Note: the PDK is modified. The flow below ran on IHP SG13G2 with a modified .lib file, in which the cells' delays, pin capacitances and power were randomly rescaled. The results are therefore not those of the original IHP SG13G2. The other PDK files (.lef, .gds, wire RC) are unchanged.

## src/rtl/flash_fetch.sv

```systemverilog
// flash_fetch: fetch stage between the program counter and a byte-wide
// program flash. Latches the PC word address, reads the low then the high
// byte and presents the assembled little-endian 16-bit instruction with
// flash_ready until the control unit consumes it.
//
// Optional feature: define FETCH_TIMEOUT_EN to bound each byte read to
// TIMEOUT wait cycles (byte forced to 0x00, sticky fetch_err raised).
// Without it the fetch waits indefinitely and fetch_err is tied low.
//
// Ports:
//   clk          clock, rising edge
//   srst         synchronous active-high reset
//   pc_addr      current PC (word address), sampled only in REQ_LO
//   consume      control unit takes the instruction (pc_inc | pc_load)
//   flash_rd     one-cycle read strobe
//   flash_addr   byte address {word, hi/lo}
//   flash_data   read data from flash
//   flash_valid  read data valid pulse
//   instr        assembled instruction
//   flash_ready  instr valid for the latched word
//   fetch_err    sticky timeout flag
module flash_fetch #(
    parameter int unsigned ADDR_WIDTH = 12,
    parameter int unsigned TIMEOUT    = 16
) (
    input  logic                  clk,
    input  logic                  srst,
    input  logic [ADDR_WIDTH-1:0] pc_addr,
    input  logic                  consume,
    output logic                  flash_rd,
    output logic [ADDR_WIDTH:0]   flash_addr,
    input  logic [7:0]            flash_data,
    input  logic                  flash_valid,
    output logic [15:0]           instr,
    output logic                  flash_ready,
    output logic                  fetch_err
);

    localparam int unsigned BAW = ADDR_WIDTH + 1;

    if ((TIMEOUT < 2) || (TIMEOUT > 255)) begin : g_bad_timeout
        $error("flash_fetch: TIMEOUT must be in 2..255");
    end

    typedef enum logic [2:0] {
        REQ_LO  = 3'd0,
        WAIT_LO = 3'd1,
        REQ_HI  = 3'd2,
        WAIT_HI = 3'd3,
        HOLD    = 3'd4
    } state_e;

    state_e                state_q, state_d;
    logic [ADDR_WIDTH-1:0] word_q, word_d;
    logic                  rd_q, rd_d;
    logic [BAW-1:0]        addr_q, addr_d;
    logic [15:0]           instr_q, instr_d;
    logic                  ready_q, ready_d;

    logic                  timeout_c;
    logic                  byte_done_c;
    logic [7:0]            byte_c;

`ifdef FETCH_TIMEOUT_EN
    localparam int unsigned CW = 8;

    logic [CW-1:0] cnt_q, cnt_d;
    logic          err_q, err_d;

    // Valid arriving on the last allowed cycle wins over the timeout.
    assign timeout_c = !flash_valid && (cnt_q == CW'(TIMEOUT - 1));

    // Wait counter: cleared while issuing a request, so it starts at 0 in WAIT_*.
    always_comb begin
        cnt_d = cnt_q;
        err_d = err_q;
        unique case (state_q)
            REQ_LO, REQ_HI: cnt_d = '0;
            WAIT_LO, WAIT_HI: begin
                if (timeout_c) begin
                    err_d = 1'b1;
                end else if (!flash_valid) begin
                    cnt_d = cnt_q + CW'(1);
                end
            end
            default: ;
        endcase
    end

    always_ff @(posedge clk) begin
        if (srst) begin
            cnt_q <= '0;
            err_q <= 1'b0;
        end else begin
            cnt_q <= cnt_d;
            err_q <= err_d;
        end
    end

    assign fetch_err = err_q;
`else
    assign timeout_c = 1'b0;
    assign fetch_err = 1'b0;
`endif

    assign byte_done_c = flash_valid || timeout_c;
    assign byte_c      = flash_valid ? flash_data : 8'h00;

    // State register.
    always_ff @(posedge clk) begin
        if (srst) begin
            state_q <= REQ_LO;
        end else begin
            state_q <= state_d;
        end
    end

    // Next-state logic.
    always_comb begin
        state_d = state_q;
        unique case (state_q)
            REQ_LO:  state_d = WAIT_LO;
            WAIT_LO: if (byte_done_c) state_d = REQ_HI;
            REQ_HI:  state_d = WAIT_HI;
            WAIT_HI: if (byte_done_c) state_d = HOLD;
            HOLD:    if (consume) state_d = REQ_LO;
            default: state_d = REQ_LO;
        endcase
    end

    // Output/datapath next values; all outputs leave through registers.
    always_comb begin
        rd_d    = 1'b0;
        addr_d  = addr_q;
        word_d  = word_q;
        instr_d = instr_q;
        ready_d = ready_q;
        unique case (state_q)
            REQ_LO: begin
                word_d = pc_addr;
                addr_d = {pc_addr, 1'b0};
                rd_d   = 1'b1;
            end
            WAIT_LO: begin
                if (byte_done_c) instr_d[7:0] = byte_c;
            end
            REQ_HI: begin
                addr_d = {word_q, 1'b1};
                rd_d   = 1'b1;
            end
            WAIT_HI: begin
                if (byte_done_c) begin
                    instr_d[15:8] = byte_c;
                    ready_d       = 1'b1;
                end
            end
            HOLD: begin
                if (consume) ready_d = 1'b0;
            end
            default: ;
        endcase
    end

    always_ff @(posedge clk) begin
        if (srst) begin
            word_q  <= '0;
            rd_q    <= 1'b0;
            addr_q  <= '0;
            instr_q <= 16'h0000;
            ready_q <= 1'b0;
        end else begin
            word_q  <= word_d;
            rd_q    <= rd_d;
            addr_q  <= addr_d;
            instr_q <= instr_d;
            ready_q <= ready_d;
        end
    end

    assign flash_rd    = rd_q;
    assign flash_addr  = addr_q;
    assign instr       = instr_q;
    assign flash_ready = ready_q;

endmodule

```

## config.mk

```make
export PLATFORM = ihp-sg13g2
export DESIGN_NAME = flash_fetch
export DESIGN_NICKNAME = d
export VERILOG_FILES = /design/src/rtl/flash_fetch.sv
export SDC_FILE = /design/constraint.sdc
export NUM_CORES = 1
export LEC_CHECK = 0
export BUFFER_PORTS_ARGS = -buffer_cell sg13g2_buf_2
export CORE_UTILIZATION = 40
export DETAILED_ROUTE_END_ITERATION = 16
export LIB_FILES = /design/modified/sg13g2_stdcell_typ_1p20V_25C.lib
export PLACE_DENSITY_LB_ADDON = 0.08
export SKIP_LAST_GASP = 1
export SLEW_MARGIN = 0
export SYNTH_ARGS = -nofsm -noshare
export SYNTH_HDL_FRONTEND = slang
export SYNTH_SLANG_ARGS = --single-unit
```

## constraint.sdc

```tcl
create_clock -name clk -period 1.55 [get_ports clk]
set_input_delay 0.2325 -clock clk [delete_from_list [all_inputs] [get_ports clk]]
set_output_delay 0.2325 -clock clk [all_outputs]
set_load 0.01 [all_outputs]
```

## ihp-sg13g2_excerpts/config.mk

```make
# Some lines of ihp-sg13g2/config.mk
# The design's config.mk overrides what is set with ?=.
export DONT_USE_CELLS += \
sg13g2_lgcp_1 \
sg13g2_sighold \
sg13g2_slgcp_1 \
sg13g2_dfrbp_2
export IO_PLACER_V ?= Metal2
export IO_PLACER_H ?= Metal3
export CORE_MARGIN ?= 17.5
export PLACE_DENSITY ?= 0.65
export MIN_ROUTING_LAYER    ?= Metal2
export MAX_ROUTING_LAYER    ?= Metal5
```

## ihp-sg13g2_excerpts/tech.lef

```lef
# Some lines of ihp-sg13g2/lef/sg13g2_tech.lef
LAYER Metal2
  TYPE ROUTING ;
  DIRECTION VERTICAL ;
  PITCH 0.48 ;
  WIDTH 0.20 ;
END Metal2
LAYER Metal3
  TYPE ROUTING ;
  DIRECTION HORIZONTAL ;
  PITCH 0.42 ;
  WIDTH 0.20 ;
END Metal3
LAYER Metal4
  TYPE ROUTING ;
  DIRECTION VERTICAL ;
  PITCH 0.48 ;
  WIDTH 0.20 ;
END Metal4
LAYER Metal5
  TYPE ROUTING ;
  DIRECTION HORIZONTAL ;
  PITCH 0.42 ;
  WIDTH 0.20 ;
END Metal5
# Some lines of ihp-sg13g2/lef/sg13g2_stdcell.lef
SITE CoreSite
  CLASS CORE ;
  SIZE 0.48 BY 3.78 ;
END CoreSite
```

## ihp-sg13g2_excerpts/setRC.tcl

```tcl
# Some lines of ihp-sg13g2/setRC.tcl
# kohm/um and pF/um, for estimates until the routed wires are extracted.
set_layer_rc -layer Metal2 -resistance 2.53519E-03 -capacitance 1.69121E-04
set_layer_rc -layer Metal3 -resistance 1.54329E-03 -capacitance 1.82832E-04
set_layer_rc -layer Metal4 -resistance 6.31424E-04 -capacitance 1.66454E-04
set_layer_rc -layer Metal5 -resistance 6.84051E-04 -capacitance 8.57431E-05
set_wire_rc -signal -resistance 2.07259E-03 -capacitance 1.73072E-04
set_wire_rc -clock -resistance 2.48603E-03 -capacitance 1.44812E-04
```

## ihp-sg13g2_excerpts/modified/cells.lib

```liberty
/* Modified .lib (not the original IHP SG13G2 values) */
/* An excerpt, not the whole library; the values are the modified ones that the flow read. Cells:
   for some kinds of gate, the type with the most total area after synthesis of the first run. Some
   cells of the worst setup path after synthesis of the first run are included. Some of that path's
   arcs have their delay table, with only the index points near the path's slews and loads. Of an
   arc's conditions, only those that set its delay on the path are kept. The other tables are
   samples, cut to their first index points. Other cells, attributes and tables are omitted. */
/* /design/modified/sg13g2_stdcell_typ_1p20V_25C.lib (modified) */
library (sg13g2_stdcell_typ_1p20V_25C) {
  delay_model : table_lookup;
  capacitive_load_unit (1,pf);
  leakage_power_unit : "1pW";
  time_unit : "1ns";
  voltage_unit : "1V";
  input_threshold_pct_fall : 50;
  input_threshold_pct_rise : 50;
  nom_voltage : 1.2;
  output_threshold_pct_fall : 50;
  output_threshold_pct_rise : 50;
  slew_lower_threshold_pct_fall : 20;
  slew_lower_threshold_pct_rise : 20;
  slew_upper_threshold_pct_fall : 80;
  slew_upper_threshold_pct_rise : 80;
  power_lut_template (POWER_7x7ds1) {
    variable_1 : input_transition_time;
    variable_2 : total_output_net_capacitance;
  }
  lu_table_template (TIMING_DELAY_7x7ds1) {
    variable_1 : input_net_transition;
    variable_2 : total_output_net_capacitance;
  }
  power_lut_template (passive_POWER_7x1ds1) {
    variable_1 : input_transition_time;
  }
  cell (sg13g2_a21oi_1) {
    area : 9.072;
    cell_leakage_power : 66.3967;
    pin (Y) {
      direction : "output";
      function : "!((A1*A2)+B1)";
      timing () {
        related_pin : "A1";
        timing_sense : negative_unate;
        timing_type : combinational;
        cell_rise (TIMING_DELAY_7x7ds1) {
          index_1 ("0.0186, 0.0966, 0.174");
          index_2 ("0.001, 0.0234");
          values ( \
            "0.0703653, 0.268054", \
            "0.108972, 0.316743", \
            "0.130105, 0.357678" \
          );
        }
      }
      internal_power () {
        related_pin : "B1";
        rise_power (POWER_7x7ds1) {
          index_1 ("0.0186, 0.0966, 0.174");
          index_2 ("0.001, 0.0234");
          values ( \
            "0.00255754, 0.00306783", \
            "0.00248975, 0.00278401", \
            "0.00266538, 0.00269671" \
          );
        }
      }
    }
    pin (A1) {
      direction : "input";
      capacitance : 0.00319476;
      rise_capacitance : 0.00316508;
      fall_capacitance : 0.00322444;
    }
    pin (A2) {
      direction : "input";
      capacitance : 0.00323246;
      rise_capacitance : 0.00328157;
      fall_capacitance : 0.00318335;
    }
    pin (B1) {
      direction : "input";
      capacitance : 0.00305099;
      rise_capacitance : 0.00312573;
      fall_capacitance : 0.00297626;
    }
  }
  cell (sg13g2_and2_1) {
    area : 9.072;
    cell_leakage_power : 111.464;
    pin (X) {
      direction : "output";
      function : "(A*B)";
      timing () {
        related_pin : "B";
        timing_sense : positive_unate;
        timing_type : combinational;
        cell_rise (TIMING_DELAY_7x7ds1) {
          index_1 ("0.0186, 0.0966, 0.174");
          index_2 ("0.001, 0.0234, 0.039");
          values ( \
            "0.0892891, 0.176031, 0.230954", \
            "0.128245, 0.215982, 0.270976", \
            "0.154804, 0.244049, 0.299115" \
          );
        }
      }
    }
    pin (A) {
      direction : "input";
      capacitance : 0.00289852;
      rise_capacitance : 0.00290058;
      fall_capacitance : 0.00289644;
    }
    pin (B) {
      direction : "input";
      capacitance : 0.00289118;
      rise_capacitance : 0.00295203;
      fall_capacitance : 0.00283032;
    }
  }
  cell (sg13g2_buf_1) {
    area : 7.2576;
    cell_leakage_power : 82.7377;
    pin (X) {
      direction : "output";
      function : "A";
    }
    pin (A) {
      direction : "input";
      capacitance : 0.00301031;
      rise_capacitance : 0.00304933;
      fall_capacitance : 0.00297129;
    }
  }
  cell (sg13g2_buf_8) {
    area : 23.5872;
    pin (X) {
      direction : "output";
      function : "A";
      timing () {
        related_pin : "A";
        timing_sense : positive_unate;
        timing_type : combinational;
        cell_rise (TIMING_DELAY_7x7ds1) {
          index_1 ("0.0186, 0.0966, 0.174");
          index_2 ("0.001, 0.1872, 0.312");
          values ( \
            "0.0636923, 0.146731, 0.196739", \
            "0.106793, 0.191172, 0.241011", \
            "0.134835, 0.221452, 0.271183" \
          );
        }
      }
    }
    pin (A) {
      direction : "input";
      capacitance : 0.0113925;
      rise_capacitance : 0.0115828;
      fall_capacitance : 0.0112022;
    }
  }
  cell (sg13g2_dfrbpq_1) {
    area : 48.9888;
    cell_leakage_power : 469.675;
    pin (Q) {
      direction : "output";
      function : "IQ";
      timing () {
        related_pin : "CLK";
        timing_sense : non_unate;
        timing_type : rising_edge;
        cell_rise (TIMING_DELAY_7x7ds1) {
          index_1 ("0.0186, 0.0966, 0.174");
          index_2 ("0.0234, 0.039, 0.0648");
          values ( \
            "0.396585, 0.474121, 0.602768", \
            "0.464867, 0.54261, 0.670616", \
            "0.510598, 0.588321, 0.716308" \
          );
        }
      }
    }
    pin (CLK) {
      direction : "input";
      capacitance : 0.00288047;
      rise_capacitance : 0.00308812;
      fall_capacitance : 0.0026382;
      internal_power () {
        rise_power (passive_POWER_7x1ds1) {
          index_1 ("0.0186, 0.0966, 0.174");
          values ( \
            "0.0100526, 0.00970106, 0.00972508" \
          );
        }
      }
    }
    pin (D) {
      direction : "input";
      capacitance : 0.0014764;
      rise_capacitance : 0.00146591;
      fall_capacitance : 0.00148691;
    }
    pin (RESET_B) {
      direction : "input";
      capacitance : 0.00529013;
      rise_capacitance : 0.00530045;
      fall_capacitance : 0.00528152;
    }
    ff (IQ,IQN) {
      clear : "RESET_B'";
      clocked_on : "CLK";
      next_state : "D";
    }
  }
  cell (sg13g2_inv_1) {
    area : 5.4432;
    cell_leakage_power : 37.1719;
    pin (Y) {
      direction : "output";
      function : "!(A)";
      timing () {
        related_pin : "A";
        timing_sense : negative_unate;
        timing_type : combinational;
        cell_rise (TIMING_DELAY_7x7ds1) {
          index_1 ("0.0186, 0.0966, 0.174");
          index_2 ("0.001, 0.0234, 0.039");
          values ( \
            "0.0263228, 0.108668, 0.164015", \
            "0.0509868, 0.163045, 0.220598", \
            "0.0633079, 0.206118, 0.270383" \
          );
        }
      }
    }
    pin (A) {
      direction : "input";
      capacitance : 0.00272408;
      rise_capacitance : 0.00277324;
      fall_capacitance : 0.00267492;
    }
  }
  cell (sg13g2_mux2_1) {
    area : 18.144;
    cell_leakage_power : 199.535;
    pin (X) {
      direction : "output";
      function : "(!S*A0)+(S*A1)";
      timing () {
        related_pin : "S";
        timing_sense : negative_unate;
        timing_type : combinational;
        when : "(A0 * !A1)";
        cell_fall (TIMING_DELAY_7x7ds1) {
          index_1 ("0.0186, 0.0966");
          index_2 ("0.001, 0.0234");
          values ( \
            "0.203752, 0.300885", \
            "0.252828, 0.349856" \
          );
        }
      }
    }
    pin (A0) {
      direction : "input";
      capacitance : 0.00275274;
      rise_capacitance : 0.00279478;
      fall_capacitance : 0.0027107;
    }
    pin (A1) {
      direction : "input";
      capacitance : 0.00285576;
      rise_capacitance : 0.00289763;
      fall_capacitance : 0.0028139;
    }
    pin (S) {
      direction : "input";
      capacitance : 0.00499981;
      rise_capacitance : 0.00504562;
      fall_capacitance : 0.00495399;
    }
  }
  cell (sg13g2_nand2_1) {
    area : 7.2576;
    cell_leakage_power : 45.4975;
    pin (Y) {
      direction : "output";
      function : "!(A*B)";
      timing () {
        related_pin : "A";
        timing_sense : negative_unate;
        timing_type : combinational;
        cell_rise (TIMING_DELAY_7x7ds1) {
          index_1 ("0.0186, 0.0966, 0.174");
          index_2 ("0.001, 0.0234, 0.039");
          values ( \
            "0.0343042, 0.131159, 0.196445", \
            "0.0659955, 0.195565, 0.263179", \
            "0.0818107, 0.246595, 0.322285" \
          );
        }
      }
    }
    pin (A) {
      direction : "input";
      capacitance : 0.00271277;
      rise_capacitance : 0.00275198;
      fall_capacitance : 0.00267357;
    }
    pin (B) {
      direction : "input";
      capacitance : 0.00279943;
      rise_capacitance : 0.00291027;
      fall_capacitance : 0.00268859;
    }
  }
  cell (sg13g2_nor2b_1) {
    area : 9.072;
    cell_leakage_power : 59.9187;
    pin (Y) {
      direction : "output";
      function : "!(A+!B_N)";
      internal_power () {
        related_pin : "B_N";
        rise_power (POWER_7x7ds1) {
          index_1 ("0.0186, 0.0966");
          index_2 ("0.001, 0.0234, 0.039");
          values ( \
            "0.00541364, 0.00562117, 0.00560635", \
            "0.00529003, 0.00555566, 0.0056719" \
          );
        }
      }
    }
    pin (A) {
      direction : "input";
      capacitance : 0.00277731;
      rise_capacitance : 0.00284751;
      fall_capacitance : 0.0027071;
    }
    pin (B_N) {
      direction : "input";
      capacitance : 0.00215263;
      rise_capacitance : 0.00218132;
      fall_capacitance : 0.00212395;
    }
  }
  cell (sg13g2_nor2b_2) {
    area : 12.7008;
    pin (Y) {
      direction : "output";
      function : "!(A+!B_N)";
      timing () {
        related_pin : "B_N";
        timing_sense : positive_unate;
        timing_type : combinational;
        cell_rise (TIMING_DELAY_7x7ds1) {
          index_1 ("0.174, 0.3294");
          index_2 ("0.001, 0.0468");
          values ( \
            "0.22551, 0.442284", \
            "0.284445, 0.503761" \
          );
        }
      }
    }
    pin (A) {
      direction : "input";
      capacitance : 0.00538807;
      rise_capacitance : 0.00553658;
      fall_capacitance : 0.00523956;
    }
    pin (B_N) {
      direction : "input";
      capacitance : 0.00254645;
      rise_capacitance : 0.00258877;
      fall_capacitance : 0.00250412;
    }
  }
  cell (sg13g2_o21ai_1) {
    area : 9.072;
    cell_leakage_power : 63.32;
    pin (Y) {
      direction : "output";
      function : "!((A1+A2)*B1)";
      timing () {
        related_pin : "A1";
        timing_sense : negative_unate;
        timing_type : combinational;
        cell_rise (TIMING_DELAY_7x7ds1) {
          index_1 ("0.0186, 0.0966");
          index_2 ("0.001, 0.0234, 0.039");
          values ( \
            "0.0875624, 0.292951, 0.433589", \
            "0.124906, 0.335402, 0.47641" \
          );
        }
      }
    }
    pin (A1) {
      direction : "input";
      capacitance : 0.00458531;
      rise_capacitance : 0.00471128;
      fall_capacitance : 0.00445933;
    }
    pin (A2) {
      direction : "input";
      capacitance : 0.00454322;
      rise_capacitance : 0.00479745;
      fall_capacitance : 0.00428898;
    }
    pin (B1) {
      direction : "input";
      capacitance : 0.0043651;
      rise_capacitance : 0.00448748;
      fall_capacitance : 0.00424271;
    }
  }
  cell (sg13g2_or3_1) {
    area : 12.7008;
    cell_leakage_power : 99.9769;
    pin (X) {
      direction : "output";
      function : "(A+B+C)";
      timing () {
        related_pin : "A";
        timing_sense : positive_unate;
        timing_type : combinational;
        cell_rise (TIMING_DELAY_7x7ds1) {
          index_1 ("0.0186, 0.0966");
          index_2 ("0.001, 0.0234");
          values ( \
            "0.105872, 0.216803", \
            "0.172925, 0.284502" \
          );
        }
      }
    }
    pin (A) {
      direction : "input";
      capacitance : 0.00264611;
      rise_capacitance : 0.00265691;
      fall_capacitance : 0.00263533;
    }
    pin (B) {
      direction : "input";
      capacitance : 0.00257818;
      rise_capacitance : 0.00261567;
      fall_capacitance : 0.0025407;
    }
    pin (C) {
      direction : "input";
      capacitance : 0.00245114;
      rise_capacitance : 0.00254938;
      fall_capacitance : 0.00235292;
    }
  }
  cell (sg13g2_tiehi) {
    area : 7.2576;
    cell_leakage_power : 30.775;
    pin (L_HI) {
      direction : "output";
      function : "1";
    }
  }
  cell (sg13g2_xnor2_1) {
    area : 14.5152;
    cell_leakage_power : 177.238;
    pin (Y) {
      direction : "output";
      function : "!(A^B)";
      timing () {
        related_pin : "A";
        timing_sense : non_unate;
        timing_type : combinational;
        cell_rise (TIMING_DELAY_7x7ds1) {
          index_1 ("0.0186, 0.0966, 0.174");
          index_2 ("0.001, 0.0234, 0.039");
          values ( \
            "0.0625555, 0.214377, 0.317799", \
            "0.0942285, 0.25137, 0.355211", \
            "0.113904, 0.283322, 0.388059" \
          );
        }
      }
    }
    pin (A) {
      direction : "input";
      capacitance : 0.00545314;
      rise_capacitance : 0.00548533;
      fall_capacitance : 0.00542094;
    }
    pin (B) {
      direction : "input";
      capacitance : 0.00493566;
      rise_capacitance : 0.00495632;
      fall_capacitance : 0.004915;
    }
  }
}
```

Results with the modified .lib:
# ---- Use of the excerpt's cells after synthesis of the first run
# cell n total_area_um2
set synth_cells_by_type {}
lappend synth_cells_by_type {dfrbpq_1 46 2253.5}
lappend synth_cells_by_type {a21oi_1 38 344.7}
lappend synth_cells_by_type {nor2b_1 36 326.6}
lappend synth_cells_by_type {mux2_1 16 290.3}
lappend synth_cells_by_type {nand2_1 26 188.7}
lappend synth_cells_by_type {o21ai_1 13 117.9}
lappend synth_cells_by_type {buf_1 9 65.3}
lappend synth_cells_by_type {buf_8 1 23.6}
lappend synth_cells_by_type {and2_1 2 18.1}
lappend synth_cells_by_type {xnor2_1 1 14.5}
lappend synth_cells_by_type {nor2b_2 1 12.7}
lappend synth_cells_by_type {or3_1 1 12.7}
lappend synth_cells_by_type {inv_1 2 10.9}
lappend synth_cells_by_type {tiehi 1 7.3}
lappend synth_cells_by_type {{other types (11)} 17 168.7}
lappend synth_cells_by_type {{all cells} 210 3855.6}

# ---- Slew, load and delay along the worst setup path after synthesis of the first run
# OpenSTA, ideal clock, no wires.
dict set report synth_path_start {
  kind {register -> register}
  launch_clk_at_ns 0.0000
}
# cell arc edge_in_out input_transition_ns load_cap_pF cell_delay_ns out_arrival_ns
set synth_arcs {}
lappend synth_arcs {dfrbpq_1 {CLK -> Q} {rise -> rise} 0.0000 0.0282 0.4041 0.4041}
lappend synth_arcs {nor2b_2 {B_N -> Y} {rise -> rise} 0.2189 0.0096 0.2832 0.6873}
lappend synth_arcs {and2_1 {B -> X} {rise -> rise} 0.1318 0.0116 0.1821 0.8694}
lappend synth_arcs {buf_8 {A -> X} {rise -> rise} 0.0774 0.0404 0.1140 0.9834}
lappend synth_arcs {mux2_1 {S -> X} {rise -> fall} 0.0408 0.0015 0.2198 1.2032}
dict set report synth_path_end {
  arrival_time_ns 1.2032
  required_ns 1.3216
  setup_slack_ns 0.1184
}

Results with the modified .lib:
==> results.tsv, run 1 <==
metric	value	unit
P_leak	164.2	nW
fin crit share	0.9313	
most common cell after layout, fill and taps aside	buf_2	
CTS H-tree depth	3	
I/O pin cnt	56	
Starting DRT DRC Count	64	
Synth Instances	210	
commonest non-fill, non-tap cells in the layout	buf_2 (59), tiehi (46), dfrbpq_1 (43), a21oi_1 (38), nor2b_1 (36)	
largest stage delay on the critical path	0.42	ns
Post-DRT Antenna Nets	0	
hpwl dp	5415	um
core area	0.009253	mm2
Period minus WS final	1.443	ns
Netlist Area Pre-Place	0.003856	mm2
Avg Cell Area, Syn	18.36	um2
Netlist cell types	25	
WL Metal2	3515	um
tapcell count	0	
Worst Max-Slew Pin Slew	0.2656	ns
Vias/cell	4.967	
post-DR wirelength/cell	20.50	um
TNS Setup	0	ns
WP data required	1.62	ns
Die W	133.2	um
cell family with most CP delay	flip-flops	
GRT overflow	0	
maximum vdd drop	4.240	mV
Ys Warns	1	
HP Class	in -> reg	
worst clock skew	0.001509	ns
clock latency on the worst-skew pair	0.28	ns
vias	1669	
maxcap violations	0	
Starting Density	0.4167	
max-fanout violation count	0	
post-synthesis register bit count	46	
filler cell count	573	
Metal4 WL	73	um
GRT Util Overall	0.05611	
Crit. End Element	flop	
crit-path max FO	8	
crit-path cells	and2_2 -> nand3b_1 -> buf_2 -> mux2_1	
vias in the first global route	1776	
Worst Setup Start Kind	flop	
Final Util	0.5341	
CTS tree	built	
clock sinks	46	
Crit path arrival time	1.51	ns
post-layout power	2.263	mW
DR DRC count	0	
PwrDens	457.9	mW/mm2
Final Max Tran Viols	0	
Layout Nets	360	
relative max-transition margin	0.8941	
layout cell share with drive strength beyond 1	0.2321	
drt first pass iters	4	
antenna violations before repair	0	
register area share after synthesis	0.5845	
gp weighted congestion	0.4815	
Final setup viols	0	
port bufs	54	
root buffer cell	buf_4	
CP Buf/Inv Count	1	
CTS buffer count	9	
routed wl Metal3	3301	um
hold slack	0.2151	ns
area grow syn2layout	28.19	%
largest net degree at the start of global routing	9	
DIE AREA	0.01774	mm2
fmax	0.6928	GHz
critical path's slowest cell	dfrbpq_2	
first-pass GRT wire length	10810	um
final hold viol count	0	
Routed Wire Length	6889	um
chip height	133.2	um
Setup CP Type	reg -> reg	
status	complete, no violations	
row count	25	
Reg clk slew, reported paths	0.05	ns
Max clock buf depth	2	
ant diodes	0	
-- tightest hold or removal path: stages --
cell and delay, ns:
buf_2 0.07, nand2_1 0.05, a21oi_1 0.08
-- per-stage QoR --
stage | worst slack, ns | cell area [um2] | instances
global route | -0.006545 | 4942 | 336
floorplan | 0.1184 | 4182 | 255
detailed placement | -0.01593 | 4739 | 319
CTS | -0.0002341 | 4888 | 330
global placement | -0.009910 | 4739 | 319
finish | 0.1065 | 4942 | 336
-- path summary, 6_finish.rpt --
check	start	depth (start not counted)	slack (ns)	end
min reg2reg	flash_ready	2	0.55	flash_ready
max reg2reg	state_q[0]	4	0.11	instr[2]
min	pc_addr[10]	3	0.22	word_q[10]
max	state_q[0]	4	0.11	instr[2]
-- cells by family after synthesis --
| kind of cell | share of synthesized area |
|---|---|
| other | 0.003765 |
| AOI/OAI and AO/OA | 0.1228 |
| muxes | 0.07529 |
| xor gates and xnor gates | 0.003765 |
| and+or+nand+nor | 0.1732 |
| DFF | 0.5845 |
| buffers and inverters | 0.03671 |
-- flip-flops by register name, summed over array words and instances, names as in the netlist --
name         count
instr           16
flash_ready      1
flash_addr      13
state_q          3
flash_rd         1
word_q          12
-- report_power, final --
part | total (mW) | switching [mW] | internal, mW
clock | 0.448 | 0.275 | 0.173
combinational | 0.249 | 0.138 | 0.110
sequential | 1.57 | 0.0287 | 1.54
-- timing repair --
action,4_1_cts,5_1_grt
setup buffers,0,6
hold endpoints to repair,0,0
pin swaps,0,2
setup endpoints to repair,17,25
resized for setup,2,3
hold buffers,0,0
-- layout make-up --
cell class / count / area [um2] / area share
Sequential cell: 46 / 2259 / 0.4570
Multi-Input combinational cell: 146 / 1446 / 0.2926
Timing Repair Buffer: 84 / 740.3 / 0.1498
Tie cell: 47 / 341.1 / 0.06902
Clock buffer: 11 / 145.2 / 0.02937
Inverter: 2 / 10.89 / 0.002203
-- per-layer routing --
| metal | GRT usage | share of wire | vias up |
|---|---|---|---|
| Metal5 | 0 | 0 | - |
| Metal4 | 0 | 0.011 | 0 |
| Metal3 | 0.09857 | 0.48 | 13 |
| Metal2 | 0.1290 | 0.51 | 717 |
| Metal1 | - | - | 939 |
-- synthesized netlist by cell type --
master    count  share of area
nor3_2        1         0.0042
and2_2        1         0.0028
nor2_2        1         0.0028
xnor2_1       1         0.0038
or2_2         1         0.0028
o21ai_1      13          0.031
and2_1        2         0.0047
buf_1         9          0.017
nor3_1        2         0.0047
inv_1         2         0.0028
nor2_1        4         0.0075
nor2b_2       1         0.0033
nand2_1      26          0.049
tielo         1         0.0019
a21oi_1      38          0.089
nor2b_1      36          0.085
a22oi_1       1         0.0028
or3_1         1         0.0033
nand3b_1      1         0.0033
buf_2         3         0.0071
mux2_1       16          0.075
buf_4         1         0.0038
tiehi         1         0.0019
buf_8         1         0.0061
dfrbpq_1     46           0.58
Power figures use the tool's default switching activity.
==> run 2: changes to the inputs <==
--- a/config.mk
+++ b/config.mk
@@ -9,7 +9,6 @@
 export CORE_UTILIZATION = 40
 export DETAILED_ROUTE_END_ITERATION = 16
 export LIB_FILES = /design/modified/sg13g2_stdcell_typ_1p20V_25C.lib
-export PLACE_DENSITY_LB_ADDON = 0.08
 export SKIP_LAST_GASP = 1
 export SLEW_MARGIN = 0
 export SYNTH_ARGS = -nofsm -noshare
Results with the modified .lib:
==> results.tsv, run 2 (same netlist as run 1, synthesis figures left out) <==
metric	value	unit	change
vias in the first global route	1791		was 1,776
Routed Wire Length	7010	um	was 6889 um
maxcap violations	0		unchanged
PwrDens	461.3	mW/mm2	was 457.9 mW/mm2
hold_buf cts	0		unchanged
crit-path max FO	8		unchanged
port bufs	54		unchanged
drt first pass iters	4		unchanged
Layout Nets	356		was 360
total setup buffers inserted after CTS	0		unchanged
clock sinks	46		unchanged
area grow syn2layout	26.92	%	was 28.19%
CTS tree	built		unchanged
Crit path arrival time	1.50	ns	was 1.51 ns
worst clock skew	0.006133	ns	was 0.001509 ns
tapcell count	0		unchanged
relative max-transition margin	0.9047		was 0.8941
Starting DRT DRC Count	82		was 64
commonest non-fill, non-tap cells in the layout	buf_2 (61), tiehi (46), dfrbpq_1 (44), a21oi_1 (38), nor2b_1 (36)		was buf_2 (59), tiehi (46), dfrbpq_1 (43), a21oi_1 (38), nor2b_1 (36)
maximum vdd drop	4.655	mV	was 4.240 mV
hold slack	0.2067	ns	was 0.2151 ns
cell family with most CP delay	buffers and inverters		was flip-flops
layout cell share with drive strength beyond 1	0.2349		was 0.2321
R2R setup slack	0.12	ns	was 0.11 ns
Top cell by count, worst path	buf_2		
Post-DRT Antenna Nets	0		unchanged
antenna violations before repair	0		unchanged
HP Class	in -> reg		unchanged
Vias/cell	5.036		was 4.967
largest stage delay on the critical path	0.34	ns	was 0.42 ns
I/O pin cnt	56		unchanged
CP Buf/Inv Count	3		was 1
Final setup viols	0		unchanged
Max clock buf depth	2		unchanged
P_leak	166.3	nW	was 164.2 nW
clock latency on the worst-skew pair	0.29	ns	was 0.28 ns
WP data required	1.62	ns	about the same
post-DR wirelength/cell	21.11	um	was 20.50 um
vias	1672		was 1,669
GRT overflow	0		unchanged
Die W	133.2	um	unchanged
Crit. End Element	flop		unchanged
final hold viol count	0		unchanged
Worst Max-Slew Pin Slew	0.2389	ns	was 0.2656 ns
root buffer cell	buf_4		unchanged
RSZ-0062 raised after global routing	false		
row count	25		unchanged
most common cell after layout, fill and taps aside	buf_2		unchanged
Setup CP Type	reg -> reg		unchanged
chip height	133.2	um	unchanged
first-pass GRT wire length	11070	um	was 10,810 um
Reg clk slew, reported paths	0.05	ns	about the same
CTS H-tree depth	3		unchanged
max-fanout violation count	0		unchanged
DR DRC count	0		unchanged
Starting Density	0.4167		unchanged
Setup WS pre-CTS	0.009674	ns	was -0.01593 ns
max reg flops	16		unchanged
CTS buffer count	9		unchanged
Period minus WS final	1.433	ns	was 1.443 ns
largest net degree at the start of global routing	9		unchanged
hpwl dp	5479	um	was 5415 um
fmax	0.6977	GHz	was 0.6928 GHz
ant diodes	0		unchanged
TNS Setup	0	ns	unchanged
Worst Setup Start Kind	flop		unchanged
status	complete, no violations		unchanged
worst setup margin	0.1167	ns	was 0.1065 ns
DIE AREA	0.01774	mm2	unchanged
fin crit share	0.9247		was 0.9313
GRT Util Overall	0.05720		was 0.05611
gp weighted congestion	0.4782		was 0.4815
Final Max Tran Viols	0		unchanged
filler cell count	556		was 573
crit-path cells	buf_2 -> inv_1 -> nand3b_1 -> buf_2 -> mux2_1		was and2_2 -> nand3b_1 -> buf_2 -> mux2_1
core area	0.009253	mm2	unchanged
critical path's slowest cell	dfrbpq_1		was dfrbpq_2
==> run 2: path summary, 6_finish.rpt <==
check                   from         to  cells past startpoint
setup / recovery  state_q[1]   instr[2]                      5
hold / removal    pc_addr[6]  word_q[6]                      3
setup reg to reg  state_q[1]   instr[2]                      5
hold reg to reg    word_q[0]  word_q[0]                      2
==> run 2: area by class of cell <==
type                       count  area, um2  share of cell area
tie                           47      341.1             0.06971
inverter                       2      10.89            0.002225
multi-input combinational    146       1448              0.2959
clock buffer                  11      145.2             0.02966
sequential                    46       2257              0.4613
timing repair buffer          80      691.3              0.1413
==> run 2: power by group <==
| part | switching (mW) | internal [mW] |
|---|---|---|
| clock network | 0.274 | 0.173 |
| registers | 0.0274 | 1.54 |
| logic | 0.138 | 0.107 |
| total | 0.440 | 1.82 |
==> run 2: worst reg2reg max path, delay by kind of cell, from the launching register on <==
family / cells / stage delay [ns]
buf+inv: 3 / 0.48
flops: 1 / 0.34
mux: 1 / 0.29
simple gates: 1 / 0.11
==> run 2: through the flow <==
stage	area (um2)	std cells	total power, mW	utilization
6_report	4893	332	2.257	0.5288
5_1_grt	4893	332	2.367	0.5288
4_1_cts	4886	332	2.285	0.5280
3_5_place_dp	4739	321	1.832	0.5122
3_3_place_gp	4739	321	1.829	0.5122
2_1_floorplan	4182	255	1.738	-
==> run 2: repair_timing <==
item	CTS	global route
gates cloned	0	0
endpoints found under the setup margin	4	21
endpoints found under the hold margin	0	0
resized for setup	1	4
==> run 2: per-layer routing <==
| metal | routed length [um] | vias to the layer above | global-route usage |
|---|---|---|---|
| Metal5 | 15 | - | 0 |
| Metal1 | - | 932 | - |
| Metal2 | 3801 | 714 | 0.1412 |
| Metal3 | 3065 | 24 | 0.09314 |
| Metal4 | 129 | 2 | 0 |
==> run 3: changes to the inputs <==
--- a/config.mk
+++ b/config.mk
@@ -7,6 +7,7 @@
 export LEC_CHECK = 0
 export BUFFER_PORTS_ARGS = -buffer_cell sg13g2_buf_2
 export CORE_UTILIZATION = 40
+export CTS_BUF_LIST = sg13g2_buf_8
 export DETAILED_ROUTE_END_ITERATION = 16
 export LIB_FILES = /design/modified/sg13g2_stdcell_typ_1p20V_25C.lib
 export SKIP_LAST_GASP = 1
Results with the modified .lib:
==> results.tsv, run 3 (same netlist as run 1, synthesis figures left out) <==
metric	value	unit	change
status	complete, no violations		unchanged
GR Util Metal3	0.09274		was 0.09314
Crit path arrival time	1.45	ns	was 1.50 ns
post-DR wirelength/cell	20.86	um	was 21.11 um
Reg2Reg Depth	4		was 5
CTS tree	built		unchanged
ant diodes	0		unchanged
gr busiest metal	Metal2		unchanged
I/O pin cnt	56		unchanged
CTS H-tree depth	3		unchanged
P_leak	166.9	nW	was 166.3 nW
total setup buffers inserted after CTS	0		unchanged
vias in the first global route	1788		was 1,791
R2R setup slack	0.09	ns	was 0.12 ns
CTS buffer count	9		unchanged
Routed Wire Length	6927	um	was 7010 um
Setup crit end	instr[2]		unchanged
port bufs	54		unchanged
GRT Util Overall	0.05709		was 0.05720
crit-path cells	and2_2 -> nand3b_1 -> buf_2 -> mux2_1		was buf_2 -> inv_1 -> nand3b_1 -> buf_2 -> mux2_1
area grow syn2layout	28.89	%	was 26.92%
chip height	133.2	um	unchanged
commonest non-fill, non-tap cells in the layout	buf_2 (61), tiehi (46), dfrbpq_1 (45), a21oi_1 (38), nor2b_1 (36)		was buf_2 (61), tiehi (46), dfrbpq_1 (44), a21oi_1 (38), nor2b_1 (36)
Die W	133.2	um	unchanged
Vias/cell	5.012		was 5.036
Setup CP Type	reg -> reg		unchanged
Metal4 WL	53	um	was 129 um
Period minus WS final	1.456	ns	was 1.433 ns
Metal2 global-route usage	0.1412		unchanged
clock sinks	46		unchanged
first-pass GRT wire length	11020	um	was 11,070 um
GRT Metal4 Usage	0		unchanged
Worst Setup SP	state_q[0]		was state_q[1]
final hold viol count	0		unchanged
row count	25		unchanged
drt first pass iters	4		unchanged
WL Metal2	3828	um	was 3801 um
P_sw	0.4878	mW	was 0.4399 mW
largest stage delay on the critical path	0.40	ns	was 0.34 ns
post-CTS sizing	1		unchanged
Final Util	0.5371		was 0.5288
non-filler instance count after layout	332		unchanged
Reg clk slew, reported paths	0.03	ns	was 0.05 ns
fmax	0.6867	GHz	was 0.6977 GHz
Final setup viols	0		unchanged
layout cell share with drive strength beyond 1	0.2319		was 0.2349
relative max-transition margin	0.9062		was 0.9047
hpwl dp	5479	um	unchanged
Reg power frac	0.637		was 0.693
R2R Path Start	state_q[0]		was state_q[1]
area of the multi-input gates	0.001448	mm2	unchanged
GRT overflow	0		unchanged
HP Class	in -> reg		unchanged
fin crit share	0.9394		was 0.9247
Worst Max-Slew Pin Slew	0.2352	ns	was 0.2389 ns
Cell Int Power	1.979	mW	was 1.817 mW
Worst Setup Start Kind	flop		unchanged
clock latency on the worst-skew pair	0.22	ns	was 0.29 ns
Post-DRT Antenna Nets	0		unchanged
Starting DRT DRC Count	88		was 82
Layout Nets	356		unchanged
Crit. End Element	flop		unchanged
placed cells	321		unchanged
gp weighted congestion	0.4782		unchanged
DR DRC count	0		unchanged
most common cell after layout, fill and taps aside	buf_2		unchanged
cell family with most CP delay	flip-flops		was buffers and inverters
core area	0.009253	mm2	unchanged
vias	1664		was 1,672
Max clock buf depth	2		unchanged
Sequential Area	0.002255	mm2	was 0.002257 mm2
routed wl Metal3	3045	um	was 3065 um
Final Max Tran Viols	0		unchanged
Logic pwr share	0.099		was 0.109
crit-path max FO	8		unchanged
root buffer cell	buf_8		was buf_4
RSZ-0062 raised after global routing	false		unchanged
antenna violations before repair	0		unchanged
tapcell count	0		unchanged
maximum vdd drop	8.207	mV	was 4.655 mV
largest net degree at the start of global routing	9		unchanged
CP Buf/Inv Count	1		was 3
TNS Setup	0	ns	unchanged
WP data required	1.54	ns	was 1.62 ns
hold_buf cts	0		unchanged
Crit path depth	4		was 5
max-fanout violation count	0		unchanged
Worst R2R End	instr[2]		unchanged
clock power share	0.264		was 0.198
maxcap violations	0		unchanged
Starting Density	0.4167		unchanged
max reg flops	16		unchanged
critical path's slowest cell	dfrbpq_1		unchanged
switching part of the total	0.1978		was 0.1949
PwrDens	496.4	mW/mm2	was 461.3 mW/mm2
filler cell count	542		was 556
worst clock skew	0.002899	ns	was 0.006133 ns
DIE AREA	0.01774	mm2	unchanged
==> run 3: layer usage <==
metal / vias up / share of wire
Metal2: 715 / 0.55
Metal5: - / 0
Metal1: 937 / -
Metal4: 0 / 0.0077
Metal3: 12 / 0.44
==> run 3: area by class of cell <==
type / instances / area share
Clock buffer: 9 / 0.04272
Clock inverter: 2 / 0.002191
Inverter: 2 / 0.002191
Multi-Input combinational cell: 146 / 0.2913
Sequential cell: 46 / 0.4538
Tie cell: 47 / 0.06864
Timing Repair Buffer: 80 / 0.1391
==> run 3: power by group through the flow <==
stage | Clock [mW] | Sequential, mW | Combinational [mW]
detailed placement | 0 | 1.59 | 0.245
finish | 0.651 | 1.57 | 0.245
CTS | 0.677 | 1.57 | 0.246
global route | 0.727 | 1.58 | 0.277
floorplan | 0 | 1.59 | 0.147
global placement | 0 | 1.58 | 0.244
==> run 3: worst min-delay path: cells and delay by family <==
family          cells  cell delay (ns)
buf+inv             1             0.07
compound gates      1             0.08
simple gates        1             0.05
==> run 3: how the worst min path moves through the flow <==
| stage | start | endpoint | slack, ns | cells after the start |
|---|---|---|---|---|
| global route | pc_addr[8] | word_q[8] | 0.28 | 3 |
| floorplan | pc_addr[0] | flash_addr[1] | 0.41 | 2 |
| CTS | pc_addr[6] | word_q[6] | 0.27 | 3 |
| finish | pc_addr[6] | word_q[6] | 0.28 | 3 |
| global placement | pc_addr[6] | word_q[6] | 0.50 | 3 |
| detailed placement | pc_addr[6] | word_q[6] | 0.51 | 3 |
==> run 3: per-stage QoR <==
stage | hold WS, ns | power, mW | cell area (um2) | setup WS, ns
CTS | 0.2654 | 2.495 | 4964 | 0.02019
finish | 0.2788 | 2.467 | 4970 | 0.09386
global route | 0.2792 | 2.580 | 4970 | 0.008067
detailed placement | 0.5078 | 1.832 | 4739 | 0.009674
floorplan | 0.4127 | 1.738 | 4182 | 0.1184
global placement | 0.5032 | 1.829 | 4739 | 0.07160
